**src/rtl/id_pipe_stage.sv**
```systemverilog
// RV64I decode stage: one instruction per cycle into operands and ALU/mem/branch controls, 1-cycle latency.
// Valid/ready on both sides. The output register holds while execute stalls; one bubble on load-use; flush drops everything.
module id_pipe_stage #(
    parameter int unsigned      XLEN   = 64,
    parameter logic [XLEN-1:0]  RST_PC = '0
) (
    input  logic             clk,
    input  logic             rst,
    input  logic             in_valid,
    output logic             in_ready,
    input  logic [31:0]      inst,
    input  logic [XLEN-1:0]  pc,
    output logic             rs1_r_ena,
    output logic             rs2_r_ena,
    output logic [4:0]       rs1_r_addr,
    output logic [4:0]       rs2_r_addr,
    input  logic [XLEN-1:0]  r_data1,
    input  logic [XLEN-1:0]  r_data2,
    input  logic             flush,
    output logic             out_valid,
    input  logic             out_ready,
    output logic [XLEN-1:0]  out_pc,
    output logic [4:0]       out_rd,
    output logic             out_rd_wen,
    output logic [XLEN-1:0]  out_op1,
    output logic [XLEN-1:0]  out_op2,
    output logic [XLEN-1:0]  out_rs2_data,
    output logic [XLEN-1:0]  out_imm,
    output logic [3:0]       out_alu_op,
    output logic             out_is_word,
    output logic             out_mem_read,
    output logic             out_mem_write,
    output logic [1:0]       out_mem_size,
    output logic             out_mem_unsigned,
    output logic             out_branch,
    output logic [2:0]       out_br_func,
    output logic [1:0]       out_jump,
    output logic             out_illegal
);
    localparam logic [6:0] OPC_LUI = 7'b0110111, OPC_AUIPC = 7'b0010111, OPC_JAL = 7'b1101111;
    localparam logic [6:0] OPC_JALR = 7'b1100111, OPC_BRANCH = 7'b1100011, OPC_LOAD = 7'b0000011;
    localparam logic [6:0] OPC_STORE = 7'b0100011, OPC_OPIMM = 7'b0010011, OPC_OPIMM32 = 7'b0011011;
    localparam logic [6:0] OPC_OP = 7'b0110011, OPC_OP32 = 7'b0111011;

    localparam logic [3:0] ALU_ADD = 4'd0, ALU_SUB = 4'd1, ALU_SLL = 4'd2, ALU_SLT = 4'd3;
    localparam logic [3:0] ALU_SLTU = 4'd4, ALU_XOR = 4'd5, ALU_SRL = 4'd6, ALU_SRA = 4'd7;
    localparam logic [3:0] ALU_OR = 4'd8, ALU_AND = 4'd9, ALU_PASSB = 4'd10;

    typedef struct packed {
        logic [4:0]      rd;
        logic            rd_wen;
        logic [XLEN-1:0] op1;
        logic [XLEN-1:0] op2;
        logic [XLEN-1:0] rs2_data;
        logic [XLEN-1:0] imm;
        logic [3:0]      alu_op;
        logic            is_word;
        logic            mem_read;
        logic            mem_write;
        logic [1:0]      mem_size;
        logic            mem_unsigned;
        logic            branch;
        logic [2:0]      br_func;
        logic [1:0]      jump;
        logic            illegal;
    } dec_t;

    function automatic logic [3:0] alu_sel(input logic [2:0] f3, input logic alt);
        logic [3:0] r;
        case (f3)
            3'b000:  r = alt ? ALU_SUB : ALU_ADD;
            3'b001:  r = ALU_SLL;
            3'b010:  r = ALU_SLT;
            3'b011:  r = ALU_SLTU;
            3'b100:  r = ALU_XOR;
            3'b101:  r = alt ? ALU_SRA : ALU_SRL;
            3'b110:  r = ALU_OR;
            default: r = ALU_AND;
        endcase
        return r;
    endfunction

    logic [6:0]      opc;
    logic [2:0]      f3;
    logic [6:0]      f7;
    logic [XLEN-1:0] imm_i, imm_s, imm_b, imm_u, imm_j, shamt;
    logic [XLEN-1:0] rs1_val, rs2_val;
    logic            rs1_en, rs2_en, wen, ill, hazard;
    dec_t            dec_new, dec_d, dec_q;
    logic            valid_d, valid_q;
    logic [XLEN-1:0] pc_d, pc_q;

    assign opc   = inst[6:0];
    assign f3    = inst[14:12];
    assign f7    = inst[31:25];
    assign imm_i = XLEN'($signed(inst[31:20]));
    assign imm_s = XLEN'($signed({inst[31:25], inst[11:7]}));
    assign imm_b = XLEN'($signed({inst[31], inst[7], inst[30:25], inst[11:8], 1'b0}));
    assign imm_u = XLEN'($signed({inst[31:12], 12'b0}));
    assign imm_j = XLEN'($signed({inst[31], inst[19:12], inst[20], inst[30:21], 1'b0}));
    assign shamt = XLEN'((opc == OPC_OPIMM32) ? {1'b0, inst[24:20]} : inst[25:20]);

    // Read enables depend on the opcode alone so the operand muxes below never feed back into them.
    always_comb begin
        rs1_en = 1'b0;
        rs2_en = 1'b0;
        case (opc)
            OPC_JALR, OPC_LOAD, OPC_OPIMM, OPC_OPIMM32: rs1_en = 1'b1;
            OPC_BRANCH, OPC_STORE, OPC_OP, OPC_OP32: begin
                rs1_en = 1'b1;
                rs2_en = 1'b1;
            end
            default: ;
        endcase
    end

    assign rs1_r_ena  = rs1_en;
    assign rs2_r_ena  = rs2_en;
    assign rs1_r_addr = rs1_en ? inst[19:15] : 5'd0;
    assign rs2_r_addr = rs2_en ? inst[24:20] : 5'd0;
    assign rs1_val    = (rs1_r_addr == 5'd0) ? '0 : r_data1;
    assign rs2_val    = (rs2_r_addr == 5'd0) ? '0 : r_data2;

    always_comb begin
        dec_new    = '0;
        dec_new.rd = inst[11:7];
        wen        = 1'b0;
        ill        = 1'b0;
        case (opc)
            OPC_LUI: begin
                wen = 1'b1;
                dec_new.op2    = imm_u;
                dec_new.alu_op = ALU_PASSB;
            end
            OPC_AUIPC: begin
                wen = 1'b1;
                dec_new.op1 = pc;
                dec_new.op2 = imm_u;
            end
            OPC_JAL, OPC_JALR: begin
                wen = 1'b1;
                ill = (opc == OPC_JALR) && (f3 != 3'b000);
                dec_new.op1  = pc;
                dec_new.op2  = XLEN'(4);
                dec_new.imm  = (opc == OPC_JAL) ? imm_j : imm_i;
                dec_new.jump = (opc == OPC_JAL) ? 2'd1 : 2'd2;
            end
            OPC_BRANCH: begin
                ill = (f3[2:1] == 2'b01);
                dec_new.op1      = rs1_val;
                dec_new.op2      = rs2_val;
                dec_new.rs2_data = rs2_val;
                dec_new.imm      = imm_b;
                dec_new.branch   = 1'b1;
                dec_new.br_func  = f3;
            end
            OPC_LOAD: begin
                wen = 1'b1;
                ill = (f3 == 3'b111);
                dec_new.op1          = rs1_val;
                dec_new.op2          = imm_i;
                dec_new.imm          = imm_i;
                dec_new.mem_read     = 1'b1;
                dec_new.mem_size     = f3[1:0];
                dec_new.mem_unsigned = f3[2];
            end
            OPC_STORE: begin
                ill = f3[2];
                dec_new.op1       = rs1_val;
                dec_new.op2       = imm_s;
                dec_new.imm       = imm_s;
                dec_new.rs2_data  = rs2_val;
                dec_new.mem_write = 1'b1;
                dec_new.mem_size  = f3[1:0];
            end
            OPC_OPIMM, OPC_OPIMM32: begin
                wen = 1'b1;
                dec_new.is_word = (opc == OPC_OPIMM32);
                dec_new.op1     = rs1_val;
                dec_new.op2     = (f3[1:0] == 2'b01) ? shamt : imm_i;
                dec_new.alu_op  = alu_sel(f3, inst[30] & (f3 == 3'b101));
                if (f3 == 3'b001)
                    ill = dec_new.is_word ? (f7 != 7'd0) : (inst[31:26] != 6'd0);
                else if (f3 == 3'b101)
                    ill = dec_new.is_word ? (f7 != 7'd0 && f7 != 7'b0100000)
                                          : (inst[31:26] != 6'd0 && inst[31:26] != 6'b010000);
                else
                    ill = dec_new.is_word && (f3 != 3'b000);
            end
            OPC_OP, OPC_OP32: begin
                wen = 1'b1;
                dec_new.is_word = (opc == OPC_OP32);
                dec_new.op1     = rs1_val;
                dec_new.op2     = rs2_val;
                dec_new.alu_op  = alu_sel(f3, inst[30]);
                if (f7 == 7'd0)
                    ill = dec_new.is_word && !(f3 == 3'b000 || f3 == 3'b001 || f3 == 3'b101);
                else if (f7 == 7'b0100000)
                    ill = !(f3 == 3'b000 || f3 == 3'b101);
                else
                    ill = 1'b1;
            end
            default: ill = 1'b1;
        endcase
        // Illegal instructions still flow downstream but must have no side effects.
        if (ill) begin
            dec_new.mem_read  = 1'b0;
            dec_new.mem_write = 1'b0;
            dec_new.branch    = 1'b0;
            dec_new.jump      = 2'd0;
        end
        dec_new.illegal = ill;
        dec_new.rd_wen  = wen & ~ill & (inst[11:7] != 5'd0);
    end

    assign hazard = valid_q & dec_q.mem_read & (dec_q.rd != 5'd0) &
                    ((rs1_r_ena & (rs1_r_addr == dec_q.rd)) | (rs2_r_ena & (rs2_r_addr == dec_q.rd)));
    assign in_ready = flush | ((~valid_q | out_ready) & ~hazard);

    always_comb begin
        valid_d = valid_q;
        dec_d   = dec_q;
        pc_d    = pc_q;
        if (flush) begin
            valid_d = 1'b0;
        end else if (in_valid & in_ready) begin
            valid_d = 1'b1;
            dec_d   = dec_new;
            pc_d    = pc;
        end else if (valid_q & out_ready) begin
            valid_d = 1'b0;
        end
    end

    always_ff @(posedge clk or posedge rst) begin
        if (rst) begin
            valid_q <= 1'b0;
            pc_q    <= RST_PC;
            dec_q   <= '0;
        end else begin
            valid_q <= valid_d;
            pc_q    <= pc_d;
            dec_q   <= dec_d;
        end
    end

    assign out_valid        = valid_q;
    assign out_pc           = pc_q;
    assign out_rd           = dec_q.rd;
    assign out_rd_wen       = dec_q.rd_wen;
    assign out_op1          = dec_q.op1;
    assign out_op2          = dec_q.op2;
    assign out_rs2_data     = dec_q.rs2_data;
    assign out_imm          = dec_q.imm;
    assign out_alu_op       = dec_q.alu_op;
    assign out_is_word      = dec_q.is_word;
    assign out_mem_read     = dec_q.mem_read;
    assign out_mem_write    = dec_q.mem_write;
    assign out_mem_size     = dec_q.mem_size;
    assign out_mem_unsigned = dec_q.mem_unsigned;
    assign out_branch       = dec_q.branch;
    assign out_br_func      = dec_q.br_func;
    assign out_jump         = dec_q.jump;
    assign out_illegal      = dec_q.illegal;

endmodule

```
**config.mk**
```make
export PLATFORM = ihp-sg13g2
export DESIGN_NAME = id_pipe_stage
export DESIGN_NICKNAME = d
export VERILOG_FILES = /design/src/rtl/id_pipe_stage.sv
export SDC_FILE = /design/constraint.sdc
export NUM_CORES = 1
export LEC_CHECK = 0
export BUFFER_PORTS_ARGS = -buffer_cell sg13g2_buf_2
export CORE_ASPECT_RATIO = 1.75
export CORE_MARGIN = 20
export CORE_UTILIZATION = 45
export DETAILED_ROUTE_END_ITERATION = 6
export GPL_ROUTABILITY_DRIVEN = 0
export PLACE_DENSITY = 0.74
export SYNTH_ARGS = -nofsm -noshare
export SYNTH_HDL_FRONTEND = slang
export SYNTH_SLANG_ARGS = --single-unit
```
**constraint.sdc**
```tcl
create_clock -name clk -period 12.8 [get_ports clk]
set_input_delay 0.64 -clock clk [delete_from_list [all_inputs] [get_ports clk]]
set_output_delay 0.64 -clock clk [all_outputs]
set_load 0.005 [all_outputs]
```
==> results of run 1 <==
[layout by cell type, fill, tap and decap left out, types with 5 or more instances in the layout]
cell type and count:
o21ai_1 97, buf_2 585, nor2_1 158, and2_1 13, a22oi_1 85, nor3_1 5
a221oi_1 27, buf_16 49, xnor2_1 8, or2_1 5, nand2_1 11, nand3_1 90
nor4_1 6, a21oi_1 190, nor2b_1 9, nand3b_1 6, mux2_1 71, nand2b_1 8
dfrbpq_1 301, nand4_1 5, buf_1 199, inv_1 100
[cells by family (layout without fill, tap and decap cells)]
logic type | count (synthesis) | count (layout) | share of synthesized area [%]
mux | 71 | 71 | 5.02
buf+inv | 263 | 934 | 10.8
xor+xnor | 10 | 10 | 0.565
compound gates | 405 | 405 | 15.6
simple gates | 324 | 324 | 10.6
flops | 301 | 301 | 57.4
[final cells by class]
type                       instances  share of cell area (%)
sequential                       301                    45.5
multi-input combinational        810                    25.1
timing repair buffer             784                    20.8
clock buffer                      50                    6.92
inverter                         100                    1.68
[state kept, by name, indices dropped and copies added (netlist names), 3 cells and up]
name and cells:
out_op2 64, out_rd 5, out_op1 64, out_br_func 3, out_imm 21, out_rs2_data 64, out_pc 64, out_alu_op 4
[critical path, delay by kind of cell]
kind	cells	cell delay [ns]
and+or+nand+nor	3	0.39
buffers and inverters	9	1.49
AOI/OAI and AO/OA	3	0.56
[worst paths after layout]
check,start,to,slack (ns),cells past startpoint
setup / recovery,inst[3],out_rs2_data[12],9.85,15
hold / removal,out_rs2_data[8],out_rs2_data[8],0.29,2
setup reg to reg,out_rd[4],out_rs2_data[12],10.16,13
hold reg to reg,out_rs2_data[8],out_rs2_data[8],0.29,2
max in group asynchronous,rst,out_op1[24],10.64,8
min in group asynchronous,rst,out_op1[9],0.69,2
[per-stage QoR]
stage	hold slack, ns	instances	instance area (µm²)
5_1_grt	0.306	2045	32400
6_report	0.294	2045	32400
4_1_cts	0.297	2045	32400
3_5_place_dp	0.290	1995	30200
3_3_place_gp	0.286	1995	30200
2_1_floorplan	0.275	1374	25700
[Yosys cell counts, types with 2 or more instances]
library cell | n | area (µm²)
a21o_1 | 4 | 50.8
a21oi_1 | 190 | 1720
a21oi_2 | 2 | 29.0
a221oi_1 | 27 | 392
a22oi_1 | 85 | 922
and2_1 | 13 | 118
and3_1 | 2 | 25.4
buf_1 | 67 | 486
buf_16 | 8 | 363
buf_2 | 29 | 263
buf_4 | 29 | 421
buf_8 | 30 | 708
dfrbpq_1 | 301 | 14700
inv_1 | 100 | 544
mux2_1 | 71 | 1290
nand2_1 | 11 | 79.8
nand2b_1 | 8 | 72.6
nand3_1 | 90 | 816
nand3b_1 | 6 | 76.2
nand4_1 | 5 | 54.4
nor2_1 | 158 | 1150
nor2b_1 | 9 | 81.6
nor3_1 | 5 | 45.4
nor4_1 | 6 | 65.3
o21ai_1 | 97 | 880
or2_1 | 5 | 45.4
xnor2_1 | 8 | 116
xor2_1 | 2 | 29.0
[where the power goes]
part           switching (W)  internal (W)
clock               0.000275      0.000562
sequential         0.0000406       0.00139
combinational       0.000129      0.000124
total               0.000445       0.00208
[layer usage]
metal / up-vias / part of all wire, %
Metal1: 6316 / -
Metal3: 401 / 48
Metal2: 5893 / 48
Metal4: 8 / 4.3
Metal5: - / 0.021
==> out/metrics.csv, run 1 <==
stage,metric,value,unit
status,status,"finished, final reports clean",
die,die_h,356,µm
clock_network,cts.sinks,301,
clock_network,clock-root-buffer,buf_16,
power_and_ir_drop,peakVddDrop,1.37,mV
setup_path,cpMostUsedCell,buf_1,
setup_path,cpPeakStageDelay,0.41,ns
timing,drv_fanout,0,
synthesis,syn_area,25700,µm²
clock_network,clock_latency,0.27,ns
timing,final-hold-violation-count,0,
detailed_routing,metal4_wirelength,2990,µm
final_layout,fin_util,58.1,%
final_layout,synthToLayoutAreaGrowth,26.3,%
clock_network,htree_levels,3,
detailed_routing,first_iter_violations,741,
detailed_routing,metal2_length,33600,µm
die,row_count,82,
setup_path,arrival,3.08,ns
synthesis,synthCells,1374,
final_layout,nNetsFinal,2273,
detailed_routing,wl_metal3,33700,µm
setup_path,path_class,primary input to flop,
clock_network,cts_buffers,47,
detailed_routing,vias,12600,
timing,setup_tns,0,ns
setup_path,required,12.94,ns
synthesis,avgSynthCellArea,18.7,µm²
final_layout,seq_area,14700,µm²
global_routing,gr-total-overflow,0,
die,pin_count,586,
hold_path,hp-class,flop to flop,
timing,worst_slack,9.85,ns
timing,finalCritPeriodShare,23.0,%
timing,max_freq,0.339,GHz
global_routing,first_global_vias,12800,
setup_path,crit_chain,buf_2 -> buf_1 -> nand2b_1 -> nand3_1 -> a21oi_2 -> a221oi_1 -> buf_1 -> buf_1 -> buf_1 -> buf_1 -> buf_1 -> buf_1 -> buf_1 -> nand3_1 -> o21ai_1,
clock_network,cts_tree,built,
timing,tightest_slew,0.706,ns
power_and_ir_drop,power_density,77.9,nW/µm²
placed_design,dp_hpwl,58600,µm
timing,drv_slew,0,
clock_network,holdBufCountCts,0,
detailed_routing,wl_per_cell,34.4,µm
setup_path,crit_path_top_delay_cell,a221oi_1,
power_and_ir_drop,leakage,1700,nW
global_routing,use_metal2,26.8,%
final_layout,multi_input_area,8150,µm²
die,initial_core_util,46.0,%
detailed_routing,via_per_inst,6.17,
setup_path,crit_path_max_fanout,8,
global_routing,busiest_layer,Metal2,
synthesis,synth_cell_types,34,
die,tap_cells,0,
detailed_routing,first_pass_iters,5,
clock_network,clockBufferDepth,3,
placed_design,port_buffers,585,
final_layout,drive_gt1_share,31.3,%
final_layout,diodes,0,
global_routing,grtUsagemetal4,0.450,%
global_routing,grt_start_max_net_pins,9,
die,die-area,78500,µm²
die,core,55800,µm²
timing,rsz0062_at_grt,false,
setup_path,startpoint_type,primary input,
die,die_width,221,µm
power_and_ir_drop,power.total,0.00253,W
synthesis,synth-seq-cells,301,
timing,final-setup-viol-count,0,
synthesis,synth-seq-area-share,57.4,%
placed_design,dpl_worst_slack,9.62,ns
detailed_routing,drc,0,
timing,fin_crit,2.95,ns
synthesis,synth_flop_cell,dfrbpq_1,
global_routing,grt_pass1_wl,100000,µm
global_routing,antenna_found_initial,0,
detailed_routing,wl,70300,µm
timing,finClkSkew,0.00651,ns
setup_path,endpoint_kind,flop,
clock_network,path_clk_slew,0.02,ns
synthesis,yosys_warnings,1,
global_routing,grt_util_all_layers,11.4,%
job,drv_cap,0,
synthesis,syn-num-nets,1603,
final_layout,fillers,2890,
clock_network,cts_resized,0,
clock_network,cts_setup_buffers,0,
global_routing,use_metal3,19.2,%
detailed_routing,final_antenna_net_count,0,
timing,relSlewSlack,71.8,%
Power figures use the tool's default switching activity.
==> run 2: changes to the inputs <==
--- a/config.mk
+++ b/config.mk
@@ -5,13 +5,14 @@
 export SDC_FILE = /design/constraint.sdc
 export NUM_CORES = 1
 export LEC_CHECK = 0
+export ABC_AREA = 1
 export BUFFER_PORTS_ARGS = -buffer_cell sg13g2_buf_2
 export CORE_ASPECT_RATIO = 1.75
 export CORE_MARGIN = 20
 export CORE_UTILIZATION = 45
 export DETAILED_ROUTE_END_ITERATION = 6
 export GPL_ROUTABILITY_DRIVEN = 0
-export PLACE_DENSITY = 0.74
+export PLACE_DENSITY = 0.73
 export SYNTH_ARGS = -nofsm -noshare
 export SYNTH_HDL_FRONTEND = slang
 export SYNTH_SLANG_ARGS = --single-unit
==> constraint.sdc (replaced) <==
create_clock -name clk -period 2.9 [get_ports clk]
set_input_delay 0.145 -clock clk [delete_from_list [all_inputs] [get_ports clk]]
set_output_delay 0.145 -clock clk [all_outputs]
set_load 0.005 [all_outputs]
==> out/metrics.csv, run 2 <==
stage,metric,value,unit,change
synthesis,syn_area,28800,µm²,was 25700 µm²
global_routing,grt_start_max_net_pins,9,,unchanged
clock_network,cts_buffers,47,,unchanged
setup_path,required,3.05,ns,was 12.94 ns
final_layout,synthToLayoutAreaGrowth,23.9,%,was 26.3%
timing,tightest_slew,0.601,ns,was 0.706 ns
final_layout,seq_area,14700,µm²,unchanged
clock_network,path_clk_slew,0.03,ns,was 0.02 ns
detailed_routing,via_per_inst,5.72,,was 6.17
timing,relSlewSlack,76.0,%,was 71.8%
detailed_routing,first_pass_iters,5,,unchanged
final_layout,fillers,3493,,was 2890
setup_path,startpoint_type,primary input,,unchanged
detailed_routing,metal4_wirelength,2820,µm,was 2990 µm
detailed_routing,wl_per_cell,30.1,µm,was 34.4 µm
die,die_h,375,µm,was 356 µm
synthesis,synthCells,1960,,was 1374
synthesis,synth_largest_area_cell,dfrbpq_1,,unchanged
synthesis,yosysMostFrequentCell,nand2_1,,was dfrbpq_1
clock_network,cts_resized,0,,unchanged
synthesis,synth_top_cells_by_area,"dfrbpq_1 (51%), nand2_1 (22%), o21ai_1 (5.8%)",,"was dfrbpq_1 (57%), a21oi_1 (6.7%), mux2_1 (5.0%)"
synthesis,avgSynthCellArea,14.7,µm²,was 18.7 µm²
global_routing,grt_pass1_wl,116000,µm,was 100000 µm
synthesis,synth.top_cell.area_share,51.2,%,was 57.4%
die,die_width,231,µm,was 221 µm
clock_network,clock_latency,0.27,ns,about the same
setup_path,endpoint_kind,flop,,unchanged
clock_network,clock-root-buffer,buf_16,,unchanged
power_and_ir_drop,peakVddDrop,16.7,mV,was 1.37 mV
setup_path,crit_chain,buf_2 -> nand2_2 -> nor2b_2 -> o21ai_1 -> nand3_1 -> nand2_1 -> nand3_1 -> buf_1 -> buf_1 -> nand2_1 -> nand2_1 -> nand2_1 -> nand2_1,,was buf_2 -> buf_1 -> nand2b_1 -> nand3_1 -> a21oi_2 -> a221oi_1 -> buf_1 -> buf_1 -> buf_1 -> buf_1 -> buf_1 -> buf_1 -> buf_1 -> nand3_1 -> o21ai_1
detailed_routing,first_iter_violations,819,,was 741
status,status,"finished, final reports clean",,unchanged
placed_design,dp_hpwl,67400,µm,was 58600 µm
timing,finClkSkew,0.00476,ns,was 0.00651 ns
detailed_routing,final_antenna_net_count,0,,unchanged
die,core,62800,µm²,was 55800 µm²
detailed_routing,vias,15200,,was 12600
synthesis,yosys_warnings,1,,unchanged
placed_design,port_buffers,585,,unchanged
setup_path,crit_path_max_fanout,8,,unchanged
power_and_ir_drop,power.total,0.0104,W,was 0.00253 W
die,tap_cells,0,,unchanged
hold_path,hp-class,primary input to flop,,was flop to flop
final_layout,fin_util,56.8,%,was 58.1%
clock_network,cts_tree,built,,unchanged
global_routing,gr-total-overflow,0,,unchanged
die,die-area,86700,µm²,was 78500 µm²
die,pin_count,586,,unchanged
clock_network,htree_levels,3,,unchanged
timing,drv_fanout,0,,unchanged
job,drv_cap,0,,unchanged
timing,final-setup-viol-count,0,,unchanged
final_layout,nNetsFinal,2890,,was 2273
final_layout,finalInstanceArea,35700,µm²,was 32400 µm²
synthesis,synth_common_cells,"nand2_1 (871), dfrbpq_1 (301), o21ai_1 (185), nand3_1 (143), inv_1 (102)",,"was dfrbpq_1 (301), a21oi_1 (190), nor2_1 (158), inv_1 (100), o21ai_1 (97)"
final_layout,final_cell_mix,"nand2_1 (871), buf_2 (597), dfrbpq_1 (301), buf_1 (231), o21ai_1 (185)",,"was buf_2 (585), dfrbpq_1 (301), buf_1 (199), a21oi_1 (190), nor2_1 (158)"
timing,rsz0062_at_grt,false,,unchanged
synthesis,synth-seq-cells,301,,unchanged
final_layout,multi_input_area,11000,µm²,was 8150 µm²
timing,drv_slew,0,,unchanged
synthesis,synth_flop_cell,dfrbpq_1,,unchanged
placed_design,post_dp_cell_area,33400,µm²,was 30200 µm²
global_routing,antenna_found_initial,0,,unchanged
timing,fin_crit,2.12,ns,
timing,setup_tns,0,ns,unchanged
detailed_routing,wl_metal3,38200,µm,was 33700 µm
power_and_ir_drop,power_density,291,nW/µm²,was 77.9 nW/µm²
power_and_ir_drop,leakage,1920,nW,was 1700 nW
synthesis,synth-seq-area-share,51.2,%,was 57.4%
die,row_count,87,,was 82
final_layout,diodes,0,,unchanged
setup_path,crit_path_top_delay_cell,nand3_1,,was a221oi_1
synthesis,synth_cell_types,30,,was 34
setup_path,cpPeakStageDelay,0.53,ns,was 0.41 ns
timing,holdWs,0.0536,ns,was 0.294 ns
final_layout,final_common_cell,nand2_1,,was buf_2
detailed_routing,drc,0,,unchanged
clock_network,cts_setup_buffers,0,,unchanged
detailed_routing,metal2_length,39100,µm,was 33600 µm
global_routing,grt_util_all_layers,11.8,%,was 11.4%
setup_path,cpMostUsedCell,nand2_1,,was buf_1
die,initial_core_util,45.9,%,was 46.0%
setup_path,path_class,primary input to flop,,unchanged
detailed_routing,wl,80200,µm,was 70300 µm
timing,final-hold-violation-count,0,,unchanged
timing,finalCritPeriodShare,73.1,%,
timing,max_freq,0.472,GHz,
synthesis,syn-num-nets,2189,,was 1603
clock_network,holdBufCountCts,0,,unchanged
final_layout,drive_gt1_share,25.0,%,was 31.3%
global_routing,first_global_vias,15200,,was 12800
clock_network,cts.sinks,301,,unchanged
clock_network,clockBufferDepth,3,,unchanged
setup_path,arrival,2.27,ns,was 3.08 ns
## run 2: cell count changes after synthesis, moves of 14 or more
cell / delta
mux2_1: -71
a21oi_1: -149
nor2b_1: +60
buf_8: +32
a22oi_1: -83
buf_1: +17
buf_4: -14
o21ai_1: +88
nand3_1: +53
a221oi_1: -22
nand2_1: +860
nor2_1: -139
buf_2: -14
## run 2: routing by layer
metal / part of all wire [%] / vias up / GRT usage (%)
Metal2: 49 / 7018 / 27.9
Metal1: - / 7775 / -
Metal4: 3.5 / 11 / 0.398
Metal5: 0.060 / - / 0
Metal3: 48 / 411 / 19.9
## run 2: logic make-up (layout without fill, tap and decap cells)
group / count (synthesis) / in the layout / share of synthesized area [%]
AND/OR/NAND/NOR: 1132 / 1132 / 30.2
AO/OA/AOI/OAI: 235 / 235 / 7.54
buffers and inverters: 282 / 984 / 10.6
flip-flops: 301 / 301 / 51.2
XOR/XNOR: 10 / 10 / 0.504
## run 2: path summary, 6_finish.rpt
kind / startpoint / endpoint / slack (ns) / cells past startpoint
worst max-delay path: inst[5] / out_op1[56] / 0.78 / 13
worst min-delay path: pc[40] / out_pc[40] / 0.05 / 3
worst max register to register: out_rd[1] / out_rs2_data[41] / 0.91 / 14
worst min register to register: out_rs2_data[38] / out_rs2_data[38] / 0.29 / 2
max in group asynchronous: rst / out_rs2_data[14] / 1.70 / 6
min in group asynchronous: rst / out_op1[38] / 0.12 / 2
## run 2: cell type report
type	count	share of cell area [%]
sequential	301	41.3
multi-input combinational	1377	30.8
timing repair buffer	829	19.9
clock buffer	50	6.29
inverter	105	1.64
## run 2: report_power, final
part	switching (W)	internal [W]	total (W)
Clock	0.00125	0.00248	0.00374
Combinational	0.000428	0.000309	0.000738
Sequential	0.0000789	0.00584	0.00592
## run 2: critical path: cells and delay by family
kind,cells,cell delay [ns]
buf+inv,3,0.56
compound gates,1,0.20
simple gates,9,1.35
## run 2: through the flow
| step | setup WS (ns) | instances |
|---|---|---|
| after floorplan | 1.23 | 1960 |
| after global placement | 0.543 | 2612 |
| after detailed placement | 0.500 | 2612 |
| after CTS | 0.811 | 2662 |
| after global routing | 0.605 | 2662 |
| final | 0.780 | 2662 |
==> run 3: changes to the inputs <==
==> constraint.sdc (replaced) <==
create_clock -name clk -period 2.1 [get_ports clk]
set_input_delay 0.105 -clock clk [delete_from_list [all_inputs] [get_ports clk]]
set_output_delay 0.105 -clock clk [all_outputs]
set_load 0.005 [all_outputs]
==> out/metrics.csv, run 3 (synthesis results as in run 2) <==
stage,metric,value,unit,change
status,status,"finished, final reports clean",,unchanged
placed_design,post_dp_cell_area,34000,µm²,was 33400 µm²
clock_network,htree_levels,3,,unchanged
setup_path,path_buf_inv,6,,was 3
clock_network,cts_setup_buffers,0,,unchanged
clock_network,cts.sinks,301,,unchanged
timing,max_freq,0.567,GHz,
die,die_h,375,µm,unchanged
final_layout,fin_util,60.7,%,was 56.8%
clock_network,clock_latency,0.27,ns,about the same
final_layout,final_cells,2812,,was 2662
job,drv_cap,0,,unchanged
setup_path,rr_worst_depth,13,,was 14
setup_path,crit_path_max_fanout,8,,unchanged
detailed_routing,final_antenna_net_count,0,,unchanged
setup_path,required,2.22,ns,was 3.05 ns
die,die-area,86700,µm²,unchanged
setup_path,timing.rr.start,out_rd[1],,unchanged
setup_path,crit_start,inst[0],,was inst[5]
global_routing,antenna_found_initial,0,,unchanged
timing,finalCritPeriodShare,84.0,%,
die,initial_core_util,45.9,%,unchanged
clock_network,cts_resized,0,,unchanged
final_layout,nNetsFinal,3040,,was 2890
hold_path,hp-class,primary input to flop,,unchanged
detailed_routing,first_iter_violations,900,,was 819
timing,drv_slew,0,,unchanged
setup_path,crit_chain,buf_2 -> nand2_2 -> nor2_1 -> nand2_2 -> buf_1 -> nand3_1 -> nand2_1 -> nand2_1 -> nand2_2 -> nand3_1 -> buf_2 -> buf_8 -> buf_8 -> buf_1 -> o21ai_1,,was buf_2 -> nand2_2 -> nor2b_2 -> o21ai_1 -> nand3_1 -> nand2_1 -> nand3_1 -> buf_1 -> buf_1 -> nand2_1 -> nand2_1 -> nand2_1 -> nand2_1
timing,setup_tns,0,ns,unchanged
setup_path,cp_top_family,simple AND/OR/NAND/NOR gates,,unchanged
setup_path,worstReg2RegEnd,out_op1[5],,was out_rs2_data[41]
detailed_routing,wl,84100,µm,was 80200 µm
detailed_routing,drc,0,,unchanged
clock_network,cts_tree,built,,unchanged
clock_network,clockBufferDepth,3,,unchanged
global_routing,first_global_vias,15900,,was 15200
setup_path,endpoint_kind,flop,,unchanged
timing,fin_crit,1.76,ns,
placed_design,port_buffers,585,,unchanged
setup_path,arrival,1.88,ns,was 2.27 ns
die,pin_count,586,,unchanged
timing,finClkSkew,0.00617,ns,was 0.00476 ns
global_routing,grt_util_all_layers,12.4,%,was 11.8%
detailed_routing,via_per_inst,5.69,,was 5.72
placed_design,dpl_worst_slack,0.154,ns,was 0.500 ns
clock_network,cts_buffers,47,,unchanged
power_and_ir_drop,power_density,382,nW/µm²,was 291 nW/µm²
setup_path,startpoint_type,primary input,,unchanged
detailed_routing,wl_per_cell,29.9,µm,was 30.1 µm
final_layout,drive_gt1_share,24.9,%,was 25.0%
timing,relSlewSlack,77.9,%,was 76.0%
die,row_count,87,,unchanged
final_layout,fillers,3280,,was 3493
clock_network,path_clk_slew,0.02,ns,was 0.03 ns
power_and_ir_drop,leakage,1830,nW,was 1920 nW
die,die_width,231,µm,unchanged
die,core,62800,µm²,unchanged
final_layout,final_common_cell,nand2_1,,unchanged
final_layout,final_cell_mix,"nand2_1 (871), buf_2 (611), dfrbpq_1 (301), buf_1 (236), o21ai_1 (185)",,"was nand2_1 (871), buf_2 (597), dfrbpq_1 (301), buf_1 (231), o21ai_1 (185)"
setup_path,cpPeakStageDelay,0.30,ns,was 0.53 ns
global_routing,gr-total-overflow,0,,unchanged
timing,rsz0062_at_grt,false,,unchanged
timing,final-setup-viol-count,0,,unchanged
clock_network,clock-root-buffer,buf_16,,unchanged
setup_path,path_class,primary input to flop,,unchanged
power_and_ir_drop,peakVddDrop,22.5,mV,was 16.7 mV
final_layout,diodes,0,,unchanged
timing,worst_slack,0.337,ns,was 0.780 ns
placed_design,dp_hpwl,68100,µm,was 67400 µm
setup_path,worst-path-stages,15,,was 13
setup_path,cpMostUsedCell,nand2_2,,was nand2_1
detailed_routing,vias,16000,,was 15200
final_layout,synthToLayoutAreaGrowth,32.3,%,was 23.9%
placed_design,place_inst,2651,,was 2612
timing,final-hold-violation-count,0,,unchanged
final_layout,finalInstanceArea,38100,µm²,was 35700 µm²
detailed_routing,metal4_wirelength,3900,µm,was 2820 µm
detailed_routing,metal2_length,41500,µm,was 39100 µm
setup_path,crit_path_top_delay_cell,nand3_1,,unchanged
global_routing,grt_start_max_net_pins,9,,unchanged
setup_path,crit_path_end,out_imm[11],,was out_op1[56]
detailed_routing,wl_metal3,38700,µm,was 38200 µm
die,tap_cells,0,,unchanged
detailed_routing,first_pass_iters,4,,was 5
global_routing,grt_pass1_wl,123000,µm,was 116000 µm
timing,tightest_slew,0.555,ns,was 0.601 ns
timing,drv_fanout,0,,unchanged
setup_path,r2r_setup_slack,0.38,ns,was 0.91 ns
==> run 3: cell types whose count changed in the layout (fill, tap and decap cells not counted), sizes merged <==
cell         before  now
buf             879  918
dlygate4sd3       0  111
==> run 3: per-layer routing <==
metal	track usage, %	vias up	share of wire [%]
Metal5	0	-	0
Metal3	20.2	498	46
Metal2	29.7	7402	49
Metal4	0.886	0	4.6
Metal1	-	8087	-
==> run 3: per-stage QoR <==
stage                     power (W)  hold WS [ns]
final                        0.0145        0.0414
after global routing         0.0149       0.00172
after CTS                    0.0146      0.000568
after detailed placement    0.00930         0.281
after global placement      0.00927         0.277
after floorplan             0.00877         0.214
==> run 3: area by class of cell <==
class                      count  area, µm²  area share, %
clock buffer                  50       2250           5.89
multi-input combinational   1377      11000           28.9
timing repair buffer         979       9520           25.0
sequential                   301      14700           38.7
inverter                     105        586           1.54
==> run 3: where the power goes <==
part	internal, W	total [W]	switching [W]
clock	0.00343	0.00517	0.00174
combinational	0.000576	0.00120	0.000626
sequential	0.00807	0.00817	0.000105
==> run 3: worst register-to-register path, stage by stage (launching register included) <==
cell      delay (ns)
dfrbpq_1        0.25
xnor2_1         0.12
nand3_1         0.09
nor3_1          0.14
nand2_1         0.08
nand2_1         0.06
nand2_2         0.05
nand3_1         0.11
buf_2           0.19
buf_8           0.12
buf_1           0.14
buf_1           0.13
nand2_1         0.07
nand2_1         0.05
==> run 3: worst min path at each step <==
stage / startpoint / endpoint / slack [ns] / cells after the start
CTS: r_data2[23] / out_rs2_data[23] / 0.0006 / 3
detailed placement: out_rs2_data[11] / out_rs2_data[11] / 0.28 / 2
global placement: out_pc[0] / out_pc[0] / 0.28 / 2
finish: r_data2[3] / out_rs2_data[3] / 0.04 / 3
floorplan: inst[30] / out_imm[10] / 0.21 / 2
global route: r_data2[4] / out_rs2_data[4] / 0.002 / 3
==> run 3: timing repair <==
item / 4_1_cts / 5_1_grt
endpoints found under the hold margin: 110 / 1
hold buffers: 110 / 1
endpoints found under the setup margin: 0 / 0
